==> src/rtl/fpsqrt_operand_front.sv <==
// Front end of the binary32 square-root unit: accepts and classifies an operand,
// prepares the core's radicand and exponent, bypasses special values and guards the core with a watchdog.
module fpsqrt_operand_front #(
  parameter int TIMEOUT = 63,
  parameter int CNT_W   = 6
) (
  input  logic        clk,
  input  logic        rst_n,
  input  logic        in_valid,
  output logic        in_ready,
  input  logic [31:0] in_data,
  output logic        start,
  output logic        negative,
  output logic [24:0] op_mant,
  output logic [7:0]  op_exp,
  input  logic        core_done,
  input  logic [31:0] core_result,
  output logic        out_valid,
  input  logic        out_ready,
  output logic [31:0] out_data,
  output logic        invalid,
  output logic        timeout,
  output logic        busy
);

  localparam logic [31:0] QNAN = 32'h7FC0_0000;
  localparam logic [31:0] PINF = 32'h7F80_0000;

  typedef enum logic [1:0] {S_IDLE, S_DISPATCH, S_WAIT, S_RESULT} state_t;

  state_t             r_state;
  logic               r_in_ready;
  logic               r_start;
  logic               r_negative;
  logic [24:0]        r_op_mant;
  logic [7:0]         r_op_exp;
  logic               r_out_valid;
  logic [31:0]        r_out_data;
  logic               r_invalid;
  logic               r_timeout;
  logic               r_busy;
  logic [CNT_W-1:0]   r_wd;
  logic               r_special;
  logic [31:0]        r_spec_data;
  logic               r_spec_inv;

  logic               w_sign;
  logic [7:0]         w_exp;
  logic [22:0]        w_frac;
  logic [8:0]         w_exp_sum;
  logic [24:0]        w_mant_base;
  logic               w_special;
  logic [31:0]        w_spec_data;
  logic               w_spec_inv;

  assign w_sign      = in_data[31];
  assign w_exp       = in_data[30:23];
  assign w_frac      = in_data[22:0];
  assign w_exp_sum   = {1'b0, w_exp} + 9'd127;
  assign w_mant_base = {1'b0, 1'b1, w_frac};

  // Classification order matters: zeros/denormals first (keep sign), then NaN, +inf, negatives.
  always_comb begin
    w_special   = 1'b1;
    w_spec_data = 32'h0;
    w_spec_inv  = 1'b0;
    if (w_exp == 8'h00) begin
      w_spec_data = {w_sign, 31'b0};
    end else if (w_exp == 8'hFF && w_frac != 23'h0) begin
      w_spec_data = QNAN;
    end else if (w_exp == 8'hFF && !w_sign) begin
      w_spec_data = PINF;
    end else if (w_sign) begin
      w_spec_data = QNAN;
      w_spec_inv  = 1'b1;
    end else begin
      w_special   = 1'b0;
    end
  end

  always_ff @(posedge clk) begin
    if (!rst_n) begin
      r_state     <= S_IDLE;
      r_in_ready  <= 1'b1;
      r_start     <= 1'b0;
      r_negative  <= 1'b0;
      r_op_mant   <= '0;
      r_op_exp    <= '0;
      r_out_valid <= 1'b0;
      r_out_data  <= '0;
      r_invalid   <= 1'b0;
      r_timeout   <= 1'b0;
      r_busy      <= 1'b0;
      r_wd        <= '0;
      r_special   <= 1'b0;
      r_spec_data <= '0;
      r_spec_inv  <= 1'b0;
    end else begin
      case (r_state)
        S_IDLE: begin
          if (in_valid) begin
            r_state     <= S_DISPATCH;
            r_in_ready  <= 1'b0;
            r_busy      <= 1'b1;
            r_start     <= !w_special;
            r_negative  <= w_sign;
            r_op_exp    <= w_exp_sum[8:1];
            // Even biased exponent means an odd unbiased one: pre-shift so the core sees an even exponent.
            r_op_mant   <= w_exp[0] ? w_mant_base : (w_mant_base << 1);
            r_special   <= w_special;
            r_spec_data <= w_spec_data;
            r_spec_inv  <= w_spec_inv;
          end
        end
        S_DISPATCH: begin
          r_start <= 1'b0;
          if (r_special) begin
            r_out_data  <= r_spec_data;
            r_invalid   <= r_spec_inv;
            r_out_valid <= 1'b1;
            r_state     <= S_RESULT;
          end else begin
            r_wd    <= '0;
            r_state <= S_WAIT;
          end
        end
        S_WAIT: begin
          if (core_done) begin
            r_out_data  <= core_result;
            r_out_valid <= 1'b1;
            r_state     <= S_RESULT;
          end else if (r_wd == CNT_W'(TIMEOUT)) begin
            r_out_data  <= QNAN;
            r_timeout   <= 1'b1;
            r_out_valid <= 1'b1;
            r_state     <= S_RESULT;
          end else begin
            r_wd <= r_wd + 1'b1;
          end
        end
        S_RESULT: begin
          if (out_ready) begin
            r_out_valid <= 1'b0;
            r_invalid   <= 1'b0;
            r_timeout   <= 1'b0;
            r_negative  <= 1'b0;
            r_busy      <= 1'b0;
            r_in_ready  <= 1'b1;
            r_state     <= S_IDLE;
          end
        end
        default: r_state <= S_IDLE;
      endcase
    end
  end

  assign in_ready  = r_in_ready;
  assign start     = r_start;
  assign negative  = r_negative;
  assign op_mant   = r_op_mant;
  assign op_exp    = r_op_exp;
  assign out_valid = r_out_valid;
  assign out_data  = r_out_data;
  assign invalid   = r_invalid;
  assign timeout   = r_timeout;
  assign busy      = r_busy;

endmodule
==> config.mk <==
export PLATFORM = asap7
export DESIGN_NAME = fpsqrt_operand_front
export DESIGN_NICKNAME = d
export VERILOG_FILES = /design/src/rtl/fpsqrt_operand_front.sv
export SDC_FILE = /design/constraint.sdc
export NUM_CORES = 1
export LEC_CHECK = 0
export ABC_CLOCK_PERIOD_IN_PS = 260
export BUFFER_PORTS_ARGS = -buffer_cell BUFx4_ASAP7_75t_R
export CAP_MARGIN = 20
export CORE_MARGIN = 1
export CORE_UTILIZATION = 48
export CORNER = TC
export DETAILED_ROUTE_END_ITERATION = 8
export PLACE_DENSITY = 0.79
export SLEW_MARGIN = 20
export SYNTH_ARGS = -nofsm -noshare
export SYNTH_HDL_FRONTEND = slang
export SYNTH_SLANG_ARGS = --single-unit
export TNS_END_PERCENT = 5
==> constraint.sdc <==
# times in ps, capacitances in fF
create_clock -name clk -period 260 [get_ports clk]
set_clock_uncertainty 5 [all_clocks]
set_input_delay 65 -clock clk [delete_from_list [all_inputs] [get_ports clk]]
set_output_delay 65 -clock clk [all_outputs]
set_load 0.5 [all_outputs]
==> asap7_excerpts/config.mk <==
# Some lines of asap7/config.mk
# A value set with ?= is a default, which the design's own settings replace.
export DONT_USE_CELLS          = *x1p*_ASAP7* *xp*_ASAP7*
export DONT_USE_CELLS          += SDF* ICG*
export IO_PLACER_H             ?= M4
export IO_PLACER_V             ?= M5
export MIN_ROUTING_LAYER       ?= M2
export MIN_CLK_ROUTING_LAYER   ?= M4
export MAX_ROUTING_LAYER       ?= M7
==> asap7_excerpts/tech.lef <==
# Some lines of asap7/lef/asap7_tech_1x_201209.lef
LAYER M1
  TYPE ROUTING ;
  DIRECTION VERTICAL ;
  PITCH 0.036 ;
  WIDTH 0.018 ;
END M1
LAYER M2
  TYPE ROUTING ;
  DIRECTION HORIZONTAL ;
  WIDTH 0.018 ;
  PITCH 0.045 0.036 ;
END M2
LAYER M3
  TYPE ROUTING ;
  DIRECTION VERTICAL ;
  PITCH 0.036 ;
  WIDTH 0.018 ;
END M3
LAYER M4
  TYPE ROUTING ;
  DIRECTION HORIZONTAL ;
  PITCH 0.048 ;
  WIDTH 0.024 ;
END M4
LAYER M5
  TYPE ROUTING ;
  DIRECTION VERTICAL ;
  PITCH 0.048 ;
  WIDTH 0.024 ;
END M5
LAYER M6
  TYPE ROUTING ;
  DIRECTION HORIZONTAL ;
  PITCH 0.064 ;
  WIDTH 0.032 ;
END M6
LAYER M7
  TYPE ROUTING ;
  DIRECTION VERTICAL ;
  PITCH 0.064 ;
  WIDTH 0.032 ;
  TYPE ROUTING ;
  DIRECTION VERTICAL ;
END M7
# Some lines of asap7/lef/asap7sc7p5t_28_R_1x_220121a.lef
SITE asap7sc7p5t
  CLASS CORE ;
  SIZE 0.054 BY 0.270 ;
END asap7sc7p5t
==> asap7_excerpts/setRC.tcl <==
# Some lines of asap7/setRC.tcl
# kohm/um and fF/um, for estimates until the routed wires are extracted.
set_layer_rc -layer M2 -resistance 4.62311E-02 -capacitance 1.84542E-01
set_layer_rc -layer M3 -resistance 3.63251E-02 -capacitance 1.53955E-01
set_layer_rc -layer M4 -resistance 2.03083E-02 -capacitance 1.89434E-01
set_layer_rc -layer M5 -resistance 1.93005E-02 -capacitance 1.71593E-01
set_layer_rc -layer M6 -resistance 1.18619E-02 -capacitance 1.76146E-01
set_layer_rc -layer M7 -resistance 1.25311E-02 -capacitance 1.47030E-01
set_wire_rc -signal -resistance 3.23151E-02 -capacitance 1.73323E-01
set_wire_rc -clock -resistance 5.13971E-02 -capacitance 1.44549E-01
==> asap7_excerpts/cells.lib <==
/* An excerpt, not the whole library; the values are those that the flow read. It holds, for a
   selection of cell families, the type with the most instances after synthesis of run 1. Some cells
   of the worst setup path after synthesis of run 1 are included. Some of that path's arcs have
   their delay table, in full. Further tables are examples, with their first few index points only.
   All files have the units and conditions of the first. Everything else is left out. */
/* asap7/lib/NLDM/asap7sc7p5t_INVBUF_RVT_TT_nldm_220122.lib.gz */
library (asap7sc7p5t_INVBUF_RVT_TT_nldm_211120) {
  delay_model : table_lookup;
  capacitive_load_unit (1,ff);
  leakage_power_unit : "1pW";
  time_unit : "1ps";
  voltage_unit : "1V";
  input_threshold_pct_fall : 50;
  input_threshold_pct_rise : 50;
  nom_temperature : 25;
  nom_voltage : 0.7;
  output_threshold_pct_fall : 50;
  output_threshold_pct_rise : 50;
  slew_lower_threshold_pct_fall : 10;
  slew_lower_threshold_pct_rise : 10;
  slew_upper_threshold_pct_fall : 90;
  slew_upper_threshold_pct_rise : 90;
  operating_conditions (PVT_0P7V_25C) {
    process : 1;
    temperature : 25;
    voltage : 0.7;
  }
  cell (INVx1_ASAP7_75t_R) {
    area : 0.04374;
    leakage_power () {
      value : 51.1588;
    }
    pin (Y) {
      direction : output;
      function : "!A";
      max_capacitance : 46.08;
    }
    pin (A) {
      direction : input;
      capacitance : 0.619928;
      rise_capacitance : 0.619928;
      fall_capacitance : 0.619647;
    }
  }
}
/* asap7/lib/NLDM/asap7sc7p5t_SEQ_RVT_TT_nldm_220123.lib */
library (asap7sc7p5t_SEQ_RVT_TT_nldm_220123) {
  lu_table_template (delay_template_7x7) {
    variable_1 : input_net_transition;
    variable_2 : total_output_net_capacitance;
  }
  power_lut_template (passive_power_template_7x1) {
    variable_1 : input_transition_time;
  }
  cell (DFFHQNx1_ASAP7_75t_R) {
    area : 0.2916;
    leakage_power () {
      value : 229.737;
    }
    pin (QN) {
      direction : output;
      function : "IQN";
      max_capacitance : 46.08;
      timing () {
        related_pin : "CLK";
        timing_sense : non_unate;
        timing_type : rising_edge;
        cell_fall (delay_template_7x7) {
          index_1 ("5, 10, 20, 40, 80, 160, 320");
          index_2 ("0.72, 1.44, 2.88, 5.76, 11.52, 23.04, 46.08");
          values ( \
            "45.3965, 50.6291, 58.9449, 71.3712, 92.0028, 130.155, 205.035", \
            "47.1353, 52.3665, 60.6831, 73.1098, 93.7363, 131.906, 206.78", \
            "50.4067, 55.6394, 63.9543, 76.3841, 97.0178, 135.181, 210.049", \
            "56.0443, 61.2689, 69.5821, 82.014, 102.663, 140.816, 215.688", \
            "63.7522, 69.0054, 77.3232, 89.7627, 110.403, 148.556, 223.446", \
            "74.2208, 79.4393, 87.7537, 100.194, 120.85, 159.017, 233.905", \
            "88.24, 93.4425, 101.744, 114.199, 134.848, 173.039, 247.907" \
          );
        }
      }
    }
    pin (CLK) {
      direction : input;
      capacitance : 0.474736;
      rise_capacitance : 0.474467;
      fall_capacitance : 0.474736;
      internal_power () {
        when : "(!D * !QN)";
        fall_power (passive_power_template_7x1) {
          index_1 ("5, 10, 20");
          values ( \
            "0.573837, 0.570405, 0.564506" \
          );
        }
      }
    }
    pin (D) {
      direction : input;
      capacitance : 0.558822;
      rise_capacitance : 0.558822;
      fall_capacitance : 0.555706;
    }
    ff (IQN,IQNN) {
      clocked_on : "CLK";
      next_state : "!D";
    }
  }
}
/* asap7/lib/NLDM/asap7sc7p5t_SIMPLE_RVT_TT_nldm_211120.lib.gz */
library (asap7sc7p5t_SIMPLE_RVT_TT_nldm_211120) {
  lu_table_template (delay_template_7x7_x1) {
    variable_1 : input_net_transition;
    variable_2 : total_output_net_capacitance;
  }
  cell (AND2x2_ASAP7_75t_R) {
    area : 0.08748;
    leakage_power () {
      value : 149.786;
    }
    pin (Y) {
      direction : output;
      function : "(A * B)";
      max_capacitance : 92.16;
    }
    pin (A) {
      direction : input;
      capacitance : 0.483326;
      rise_capacitance : 0.483326;
      fall_capacitance : 0.470103;
    }
    pin (B) {
      direction : input;
      capacitance : 0.526322;
      rise_capacitance : 0.526025;
      fall_capacitance : 0.526322;
    }
  }
  cell (OR4x1_ASAP7_75t_R) {
    area : 0.10206;
    pin (Y) {
      direction : output;
      function : "(A) + (B) + (C) + (D)";
      max_capacitance : 46.08;
      timing () {
        related_pin : "C";
        timing_sense : positive_unate;
        timing_type : combinational;
        cell_fall (delay_template_7x7_x1) {
          index_1 ("5, 10, 20, 40, 80, 160, 320");
          index_2 ("0.72, 1.44, 2.88, 5.76, 11.52, 23.04, 46.08");
          values ( \
            "35.9731, 40.037, 46.6531, 57.6871, 77.3839, 115.103, 189.812", \
            "37.0221, 41.0928, 47.6996, 58.7343, 78.4318, 116.153, 190.878", \
            "39.0437, 43.1296, 49.7185, 60.7637, 80.4681, 118.192, 192.902", \
            "42.902, 46.9748, 53.553, 64.5761, 84.3151, 121.999, 196.723", \
            "48.9047, 53.1594, 59.9944, 71.2785, 91.1183, 128.847, 203.599", \
            "57.799, 62.252, 69.3914, 80.9664, 101.113, 139.253, 214.079", \
            "72.4638, 77.395, 85.0351, 97.0847, 117.632, 155.857, 231.049" \
          );
        }
      }
    }
    pin (A) {
      direction : input;
      capacitance : 0.596175;
      rise_capacitance : 0.596175;
      fall_capacitance : 0.592498;
    }
    pin (B) {
      direction : input;
      capacitance : 0.551855;
      rise_capacitance : 0.541074;
      fall_capacitance : 0.551855;
    }
    pin (C) {
      direction : input;
      capacitance : 0.547777;
      rise_capacitance : 0.537029;
      fall_capacitance : 0.547777;
    }
    pin (D) {
      direction : input;
      capacitance : 0.567232;
      rise_capacitance : 0.554792;
      fall_capacitance : 0.567232;
    }
  }
}
# Cells and area after synthesis of run 1, for the excerpt's cell types
# synth_cell_usage
lib_cell,count,area_um2
INVx1,87,3.805
DFFHQNx1,85,24.786
AND2x2,52,4.549
OR4x1,6,0.612
types not in the excerpt (27),257,25.836
all cells,487,59.588

# Slew, load and delay along the worst setup path after synthesis of run 1
# Ideal clock, no wire load.
# synth_path_start
path_type,register to register
launch_clock_arrival_ps,0.0
# synth_path_arcs
lib_cell,arc,edges,input_slew_ps,load_fF,cell_delay_ps,out_arrival_ps
DFFHQNx1,CLK to QN,rise to fall,0.0,3.18,58.5,58.5
OR4x1,C to Y,fall to fall,36.9,2.87,52.9,111.4
OR5x1,E to Y,fall to fall,28.8,1.49,54.6,166.0
OA211x2,B to Y,fall to fall,22.2,2.11,42.9,208.9
XNOR2x2,B to Y,fall to rise,17.9,0.55,30.1,238.9
AND3x1,C to Y,rise to rise,9.3,0.56,23.3,262.2
# synth_path_end
t_arrival_ps,262.2
required_time_ps,234.7
path_slack_ps,-27.5

==> results of run 1 <==
## cell type report
| type | count | area [um2] |
|---|---|---|
| fillers | 638 | 39.0 |
| multi-input cells | 282 | 28.5 |
| flip-flops and latches | 85 | 24.8 |
| repair buffers | 193 | 19.5 |
| inverters | 87 | 3.81 |
| well taps | 80 | 2.33 |
| clock buffers | 10 | 1.12 |
| clock inverters | 5 | 0.423 |
## critical path: stages, from the launching register on
cell      delay, ps
DFFHQNx1         58
OR4x1            45
OR5x1            53
AND3x2           30
BUFx6f           27
AO32x1           33
AND2x2           19
## kinds of logic after synthesis
group	after synthesis	share of synthesized area, %
compound gates	132	24.5
xor+xnor	5	1.35
buf+inv	120	10.5
flops	85	41.6
simple gates	145	22.0
## worst min path at each step
stage	from	endpoint	slack [ps]
6_report	core_result[1]	out_data[1]	40
5_1_grt	core_result[1]	out_data[1]	34
4_1_cts	core_result[9]	out_data[9]	38
3_3_place_gp	timeout	timeout	49
2_1_floorplan	timeout	timeout	47
3_5_place_dp	timeout	timeout	49
## report_power, final
group | switching [mW] | total [mW] | internal (mW)
clock network | 0.135 | 0.223 | 0.0881
registers | 0.0158 | 0.457 | 0.442
logic | 0.124 | 0.318 | 0.194
## metrics by stage
step / worst slack, ps / util, % / std cells / TNS, ps / power (mW)
2_1_floorplan: -25.6 / - / 487 / -653 / 0.663
3_3_place_gp: -17.1 / 65.9 / 726 / -507 / 0.787
3_5_place_dp: -27.0 / 65.9 / 726 / -823 / 0.790
4_1_cts: -12.2 / 67.3 / 742 / -287 / 1.00
5_1_grt: -21.2 / 67.4 / 742 / -526 / 1.03
6_report: -15.8 / 67.4 / 742 / -361 / 0.999
## sequential cells by signal, indices dropped and copies added, names as in the netlist, 2 cells and up
name and count:
op_mant 25, r_wd 6, op_exp 8, r_state 2, out_data 32, r_spec_data 3
## cells in the mapped netlist (all sizes together)
cell type  number  area share, %
AO221           2           0.49
OR2            23            3.4
AOI21           4           0.78
OR5             4           0.78
OA21           17            2.9
NOR3            2           0.54
XNOR2           3           0.81
AOI211          3           0.88
OR3            15            2.2
AND5            2           0.39
DFFHQN         85             42
AND4            1           0.17
NOR2            2           0.29
AO32           23            4.5
OAI22           1           0.24
OR4             6            1.0
OA31            1           0.37
AO22            1           0.22
AO21           33            4.8
AO33            1           0.24
BUF            33            4.2
INV            87            6.4
XOR2            2           0.54
AND3           18            2.7
NAND2          20            2.9
AND2           52            7.6
OAI21           6            1.2
OA211          40            7.8
## per-layer routing
metal,global-route usage [%],up-vias,part of all wire [%]
M7,0,-,0
M6,0,0,0
M5,4.08,0,5.3
M4,3.48,81,9.7
M3,17.8,323,46
M2,21.1,2487,39
M1,-,1983,-
## repair_timing
action	in CTS	in global routing
setup buffers	1	0
resized for setup	1	2
hold endpoints to repair	0	0
endpoints found under the setup margin	34	50
cloned	0	0
pin swaps	0	0
## placed cells by master (no fill, tap or decap), types with 2 or more instances in the layout
| cell type | count |
|---|---|
| AND2x2 | 52 |
| AND3x1 | 17 |
| AND5x1 | 2 |
| AO21x1 | 33 |
| AO221x1 | 2 |
| AO32x1 | 23 |
| AOI211x1 | 3 |
| AOI21x1 | 4 |
| BUFx3 | 44 |
| BUFx4 | 149 |
| BUFx6f | 7 |
| DFFHQNx1 | 85 |
| INVx1 | 87 |
| INVx3 | 3 |
| INVx5 | 2 |
| NAND2x1 | 20 |
| NOR2x1 | 2 |
| NOR3x1 | 2 |
| OA211x2 | 40 |
| OA21x2 | 17 |
| OAI21x1 | 6 |
| OR2x2 | 23 |
| OR3x1 | 14 |
| OR4x1 | 6 |
| OR5x1 | 4 |
| XNOR2x2 | 3 |
| XOR2x2 | 2 |
==> impl_metrics.py, run 1 <==
metrics = {
    "status": {
        "status": "complete, but fails checks",
        "violations": "negative setup slack",
    },
    "global_routing": {
        "track_usage_pct": 9.48,
        "grt_pass1_wl_um": 2180,
        "grt_max_degree": 31,
        "grt-ovfl-total": 0,
        "grt_pass1_vias": 4636,
    },
    "place": {
        "gp_congestion": 0.560,
        "io_buffer_count": 140,
        "hpwlAfterDp_um": 1050,
        "place_area_um2": 78.7,
    },
    "critical_path": {
        "startpoint": "r_wd[2]",
        "reg2reg_depth": 6,
        "critPathLaunchType": "register",
        "crit_path_end": "out_data[3]",
        "worstPathArrival_ps": 332,
        "required_ps": 317,
        "r2r_end": "out_data[3]",
        "end_kind": "register",
        "crit_type": "register to register",
        "crit_fanout": 19,
        "r2r_setup_slack_ps": -16,
        "r2r-start": "r_wd[2]",
    },
    "detailed_routing": {
        "ant_nets": 0,
        "drc": 0,
        "viasPerCell": 6.57,
        "drt_iter0_drc": 87,
        "routedWlPerCell_um": 1.80,
        "dr.pass1.iters": 4,
        "wl_m2_um": 517,
        "vias": 4874,
        "route.m4.wl_um": 129,
        "wl_m3_um": 616,
        "wl_um": 1340,
    },
    "sta": {
        "setup_ws_ps": -15.8,
        "clock.fmax_mhz": 3630,
        "worst_pin_slew_ps": 62.7,
        "fin_crit_sh_pct": 106,
        "max_slew_margin_pct": 80.4,
        "slew_viol_final": 0,
        "rsz0062_at_grt": "yes",
        "hold_ws_ps": 39.6,
        "hold_viol": 0,
        "min_period_ps": 276,
        "final-setup-viol-count": 32,
    },
    "yosys": {
        "syn_avg_cell_area_um2": 0.122,
        "ys_warn_count": 1,
        "synth_cell_types": 31,
        "synth_nets": 556,
        "yosysSeqAreaShare_pct": 41.6,
        "synth_cells": 487,
        "ys_ff_latch": 85,
        "netlist_area_um2": 59.6,
    },
    "finish": {
        "area.growth.synth_to_final_pct": 35.2,
        "finalNetCount": 727,
        "final_layout_size_suffix_gt1_share_pct": 52.7,
        "final_area_um2": 80.5,
        "num_antenna_cells": 0,
    },
    "floorplan": {
        "die_area_um2": 173,
        "start_util_pct": 49.8,
        "die_w_um": 13.1,
        "io_pins": 141,
        "num_rows": 40,
        "core_um2": 120,
        "die_h_um": 13.1,
    },
    "clock_network": {
        "clk_latency_ps": 64,
        "cts_made_buffers": 9,
        "cts_tree": "built",
        "htreeDepth": 3,
        "cts_sinks": 85,
        "cts-root-buf": "BUFx4",
        "hold_buffers": 0,
        "ctsLongestPathBuffers": 2,
        "clkSlewWorstSetupHoldPaths_ps": 27,
    },
    "worst_hold_path": {
        "min_path_type": "input port to register",
        "hold_depth": 3,
    },
    "run": {
        "maxCapViolCount": 0,
    },
    "power_and_ir_drop": {
        "ir_worst_vdd_v": 0.00737,
        "p_leak_nw": 81.7,
        "powerDensity_nw_per_um2": 12400,
    },
}
No activity file was read; power rests on OpenSTA's default activity.
==> run 2, diff against run 1 <==
--- a/config.mk
+++ b/config.mk
@@ -5,14 +5,14 @@
 export SDC_FILE = /design/constraint.sdc
 export NUM_CORES = 1
 export LEC_CHECK = 0
-export ABC_CLOCK_PERIOD_IN_PS = 260
+export ABC_CLOCK_PERIOD_IN_PS = 270
 export BUFFER_PORTS_ARGS = -buffer_cell BUFx4_ASAP7_75t_R
 export CAP_MARGIN = 20
 export CORE_MARGIN = 1
-export CORE_UTILIZATION = 48
+export CORE_UTILIZATION = 53
 export CORNER = TC
 export DETAILED_ROUTE_END_ITERATION = 8
-export PLACE_DENSITY = 0.79
+export PLACE_DENSITY = 0.82
 export SLEW_MARGIN = 20
 export SYNTH_ARGS = -nofsm -noshare
 export SYNTH_HDL_FRONTEND = slang
==> constraint.sdc (replaced) <==
# times in ps, capacitances in fF
create_clock -name clk -period 270 [get_ports clk]
set_clock_uncertainty 5 [all_clocks]
set_input_delay 67.5 -clock clk [delete_from_list [all_inputs] [get_ports clk]]
set_output_delay 67.5 -clock clk [all_outputs]
set_load 0.5 [all_outputs]
==> impl_metrics.py, run 2 (synthesized netlist as in run 1, its figures left out) <==
metrics = {
    "status": {
        "status": "complete, but fails checks",
        "violations": "negative setup slack",
    },
    "floorplan": {
        "start_util_pct": 55.2,
        "die_w_um": 12.6,
        "die_h_um": 12.6,
        "die_area_um2": 159,
        "core_um2": 108,
        "num_rows": 38,
        "io_pins": 141,
    },
    "sta": {
        "fin_crit_sh_pct": 103,
        "slew_viol_final": 0,
        "max_slew_margin_pct": 74.5,
        "clock.fmax_mhz": 3590,
        "setup_ws_ps": -8.54,
        "hold_viol": 0,
        "rsz0062_at_grt": "yes",
        "worst_pin_slew_ps": 81.5,
        "min_period_ps": 279,
        "hold_ws_ps": 33.0,
        "final-setup-viol-count": 25,
    },
    "critical_path": {
        "end_kind": "register",
        "crit_fanout": 23,
        "worstPathArrival_ps": 341,
        "required_ps": 332,
        "crit_type": "register to register",
        "critPathLaunchType": "register",
        "r2r_setup_slack_ps": -9,
    },
    "power_and_ir_drop": {
        "ir_worst_vdd_v": 0.00592,
        "seqPwrFrac_pct": 44.3,
        "p_comb_share_pct": 31.1,
        "p_leak_nw": 82.6,
        "powerDensity_nw_per_um2": 12300,
        "internal-power_mw": 0.725,
        "power.switching_mw": 0.267,
        "power_frac_clock_pct": 24.6,
        "switching_share_pct": 26.9,
        "power_mw": 0.992,
    },
    "place": {
        "place_area_um2": 78.7,
        "gp_congestion": 0.561,
        "io_buffer_count": 140,
        "hpwlAfterDp_um": 1060,
        "placedCellCount": 722,
    },
    "detailed_routing": {
        "vias": 4984,
        "ant_nets": 0,
        "drt_iter0_drc": 73,
        "drc": 0,
        "dr.pass1.iters": 5,
        "wl_um": 1360,
        "routedWlPerCell_um": 1.84,
        "viasPerCell": 6.75,
    },
    "global_routing": {
        "track_usage_pct": 10.4,
        "grt_pass1_vias": 4828,
        "grt-ovfl-total": 0,
        "grt_pass1_wl_um": 2210,
        "grt_max_degree": 43,
    },
    "finish": {
        "num_antenna_cells": 0,
        "final_cells": 738,
        "finalNetCount": 726,
        "layout_common_cells": "140 x BUFx4, 87 x INVx1, 85 x DFFHQNx1",
        "final_common_cell": "BUFx4",
        "final_area_um2": 80.9,
        "final_layout_size_suffix_gt1_share_pct": 52.6,
        "area.growth.synth_to_final_pct": 35.7,
        "largest_reg_flops": 32,
    },
    "worst_hold_path": {
        "min_path_type": "input port to register",
    },
    "clock_network": {
        "hold_buffers": 0,
        "cts-root-buf": "BUFx2",
        "clk_latency_ps": 67,
        "htreeDepth": 3,
        "cts_made_buffers": 9,
        "ctsLongestPathBuffers": 2,
        "cts_tree": "built",
        "clkSlewWorstSetupHoldPaths_ps": 46,
        "cts_sinks": 85,
    },
    "run": {
        "maxCapViolCount": 0,
    },
}
-- run 2: changes by cell type in the layout (fill, tap and decap cells not counted), sizes merged --
cell  delta
BUF      +2
INV      -2
-- run 2: final timing paths --
kind                                      to            start  cells after the start
worst max-delay path            out_data[17]          r_wd[2]                      6
worst min-delay path            out_data[18]  core_result[18]                      3
worst max register to register  out_data[17]          r_wd[2]                      6
worst min register to register       timeout          timeout                      1
-- run 2: per-layer routing --
| layer | share of wire, % | vias to the layer above | global-route usage (%) | wire [um] |
|---|---|---|---|---|
| M3 | 46 | 361 | 19.9 | 630 |
| M7 | 0 | - | 0 | 0 |
| M6 | 0 | 0 | 0 | 0 |
| M2 | 38 | 2554 | 23.5 | 518 |
| M5 | 4.8 | 0 | 3.74 | 65 |
| M4 | 11 | 87 | 3.77 | 147 |
| M1 | - | 1982 | - | - |
-- run 2: layout make-up --
type | instances | area, um2
timing repair buffer | 192 | 19.6
inverter | 87 | 3.81
tap | 76 | 2.22
sequential | 85 | 24.8
clock inverter | 3 | 0.248
fill | 576 | 27.1
clock buffer | 13 | 1.62
multi-input combinational | 282 | 28.6
-- run 2: through the flow --
stage                     setup slack (ps)  TNS, ps  utilization (%)
after CTS                            -5.54    -69.2             74.9
after global placement               -10.1    -87.3             72.8
final                                -8.54     -132             74.9
after global routing                 -14.5     -302             74.9
after detailed placement             -12.6     -113             72.8
after floorplan                      -15.6     -323                -
-- run 2: power by group through the flow --
stage               combinational (mW)  sequential, mW  clock [mW]
floorplan                        0.183           0.455           0
global placement                 0.301           0.456           0
detailed placement               0.305           0.457           0
CTS                              0.309           0.439       0.244
global route                     0.322           0.441       0.254
finish                           0.308           0.439       0.244
-- run 2: repair_timing --
item | CTS | global route
pin swaps | 4 | 6
setup endpoints to repair | 32 | 32
gates resized for setup | 3 | 0
setup buffers | 0 | 0
-- run 2: critical path: stages, from the launching register on --
cell and delay, ps:
DFFHQNx1 64, OR4x1 42, OR5x1 50, AND3x4 36, BUFx12f 24, AO32x1 32, AND2x2 20
==> run 3, diff against run 2 <==
--- a/config.mk
+++ b/config.mk
@@ -12,6 +12,7 @@
 export CORE_UTILIZATION = 53
 export CORNER = TC
 export DETAILED_ROUTE_END_ITERATION = 8
+export GPL_TIMING_DRIVEN = 0
 export PLACE_DENSITY = 0.82
 export SLEW_MARGIN = 20
 export SYNTH_ARGS = -nofsm -noshare
==> impl_metrics.py, run 3 (synthesized netlist as in run 1, its figures left out) <==
metrics = {
    "finish": {
        "finalNetCount": 713,
        "area.growth.synth_to_final_pct": 32.3,
        "num_antenna_cells": 0,
        "layout_common_cells": "140 x BUFx4, 86 x INVx1, 85 x DFFHQNx1",
        "n_fill_cell": 564,
        "largest_reg_flops": 32,
        "final_layout_size_suffix_gt1_share_pct": 52.1,
        "final_area_um2": 78.8,
        "final_common_cell": "BUFx4",
    },
    "floorplan": {
        "num_rows": 38,
        "io_pins": 141,
        "die_area_um2": 159,
        "die_h_um": 12.6,
        "die_w_um": 12.6,
        "start_util_pct": 55.2,
        "core_um2": 108,
    },
    "global_routing": {
        "track_usage_pct": 10.4,
        "grt_max_degree": 14,
        "grt_pass1_wl_um": 2180,
        "grt_pass1_vias": 4582,
        "grt-ovfl-total": 0,
    },
    "sta": {
        "rsz0062_at_grt": "yes",
        "final-setup-viol-count": 35,
        "min_period_ps": 285,
        "max_slew_margin_pct": 81.4,
        "clock.fmax_mhz": 3510,
        "hold_viol": 0,
        "hold_ws_ps": 29.3,
        "slew_viol_final": 0,
        "worst_pin_slew_ps": 59.6,
        "setup_ws_ps": -15.1,
        "fin_crit_sh_pct": 106,
    },
    "power_and_ir_drop": {
        "p_leak_nw": 78.4,
        "power.switching_mw": 0.260,
        "p_comb_share_pct": 31.2,
        "seqPwrFrac_pct": 45.9,
        "power_frac_clock_pct": 22.9,
        "powerDensity_nw_per_um2": 12100,
        "switching_share_pct": 27.2,
        "ir_worst_vdd_v": 0.00578,
        "internal-power_mw": 0.696,
    },
    "detailed_routing": {
        "dr.pass1.iters": 3,
        "route.m4.wl_um": 149,
        "wl_m2_um": 528,
        "viasPerCell": 6.87,
        "ant_nets": 0,
        "vias": 4984,
        "wl_m3_um": 620,
        "drt_iter0_drc": 113,
        "wl_um": 1380,
        "routedWlPerCell_um": 1.90,
        "drc": 0,
    },
    "critical_path": {
        "crit_type": "register to register",
        "r2r-start": "r_wd[2]",
        "startpoint": "r_wd[2]",
        "critPathLaunchType": "register",
        "worstPathArrival_ps": 334,
        "crit_fanout": 10,
        "end_kind": "register",
        "required_ps": 319,
    },
    "worst_hold_path": {
        "min_path_type": "input port to register",
        "min-delay-start": "in_data[31]",
    },
    "status": {
        "violations": "negative setup slack",
        "status": "complete, but fails checks",
    },
    "clock_network": {
        "hold_buffers": 0,
        "cts_made_buffers": 9,
        "ctsLongestPathBuffers": 2,
        "cts-root-buf": "BUFx2",
        "cts_tree": "built",
        "clkSlewWorstSetupHoldPaths_ps": 40,
        "htreeDepth": 3,
        "clk_latency_ps": 67,
        "cts_sinks": 85,
    },
    "place": {
        "io_buffer_count": 140,
        "place_area_um2": 76.1,
        "pre_cts_slack_ps": -50.7,
        "hpwlAfterDp_um": 1080,
        "gp_congestion": 0.591,
    },
    "run": {
        "maxCapViolCount": 0,
    },
}
## run 3: cell types whose count changed in the layout (fill, tap and decap cells not counted)
cell | previous run | this run
AND3x1 | 17 | 16
AND3x2 | 0 | 1
BUFx4f | 1 | 3
INVx1 | 87 | 86
OR3x2 | 0 | 1
BUFx2 | 9 | 38
BUFx3 | 43 | 6
BUFx10 | 2 | 0
BUFx12f | 2 | 1
INVx2 | 0 | 1
OR3x1 | 15 | 14
BUFx6f | 7 | 4
INVx5 | 1 | 0
## run 3: per-stage QoR
| stage | instances | setup TNS (ps) | total power [mW] | utilization (%) |
|---|---|---|---|---|
| floorplan | 487 | -323 | 0.638 | - |
| global placement | 703 | -1181 | 0.742 | 70.4 |
| detailed placement | 703 | -1282 | 0.745 | 70.4 |
| CTS | 723 | -690 | 0.956 | 72.7 |
| global route | 725 | -580 | 0.983 | 73.0 |
| finish | 725 | -394 | 0.956 | 73.0 |
## run 3: power groups by stage
stage	logic, mW	registers [mW]	clock network [mW]
floorplan	0.183	0.455	0
global placement	0.286	0.456	0
detailed placement	0.288	0.457	0
CTS	0.296	0.439	0.220
global route	0.312	0.441	0.231
finish	0.299	0.439	0.219
## run 3: cell type report
class                   count  area (um2)  area share [%]
plain buffers              33        2.93            3.72
clock buffers              14        1.47            1.87
clock inverters             2       0.146           0.185
inverters                  87        3.82            4.85
multi-input cells         282        28.6            36.3
flip-flops and latches     85        24.8            31.4
well taps                  76        2.22            2.81
repair buffers            146        14.8            18.8
## run 3: timing repair
action / in CTS / in global routing
pin swaps: 3 / 9
gates resized for setup: 11 / 5
endpoints found under the setup margin: 66 / 41
setup buffers: 4 / 2
## run 3: worst paths after layout
| check | endpoint | slack (ps) | depth (start not counted) |
|---|---|---|---|
| worst max-delay path | out_data[27] | -15 | 6 |
| worst min-delay path | start | 29 | 3 |
| worst min register to register | timeout | 47 | 1 |
| worst max register to register | out_data[27] | -15 | 6 |
## run 3: layer usage
metal	vias up	global-route usage, %	part of all wire, %
M5	0	4.99	5.6
M7	-	0	0
M1	1956	-	-
M2	2594	23.8	38
M6	0	0	0
M4	80	3.48	11
M3	354	18.9	45
## run 3: worst max-delay path, stage by stage (launching register included)
cell	delay, ps
DFFHQNx1	62
OR4x1	46
OR5x1	58
AND3x4	37
BUFx12f	23
NAND2x1	11
OA211x2	28
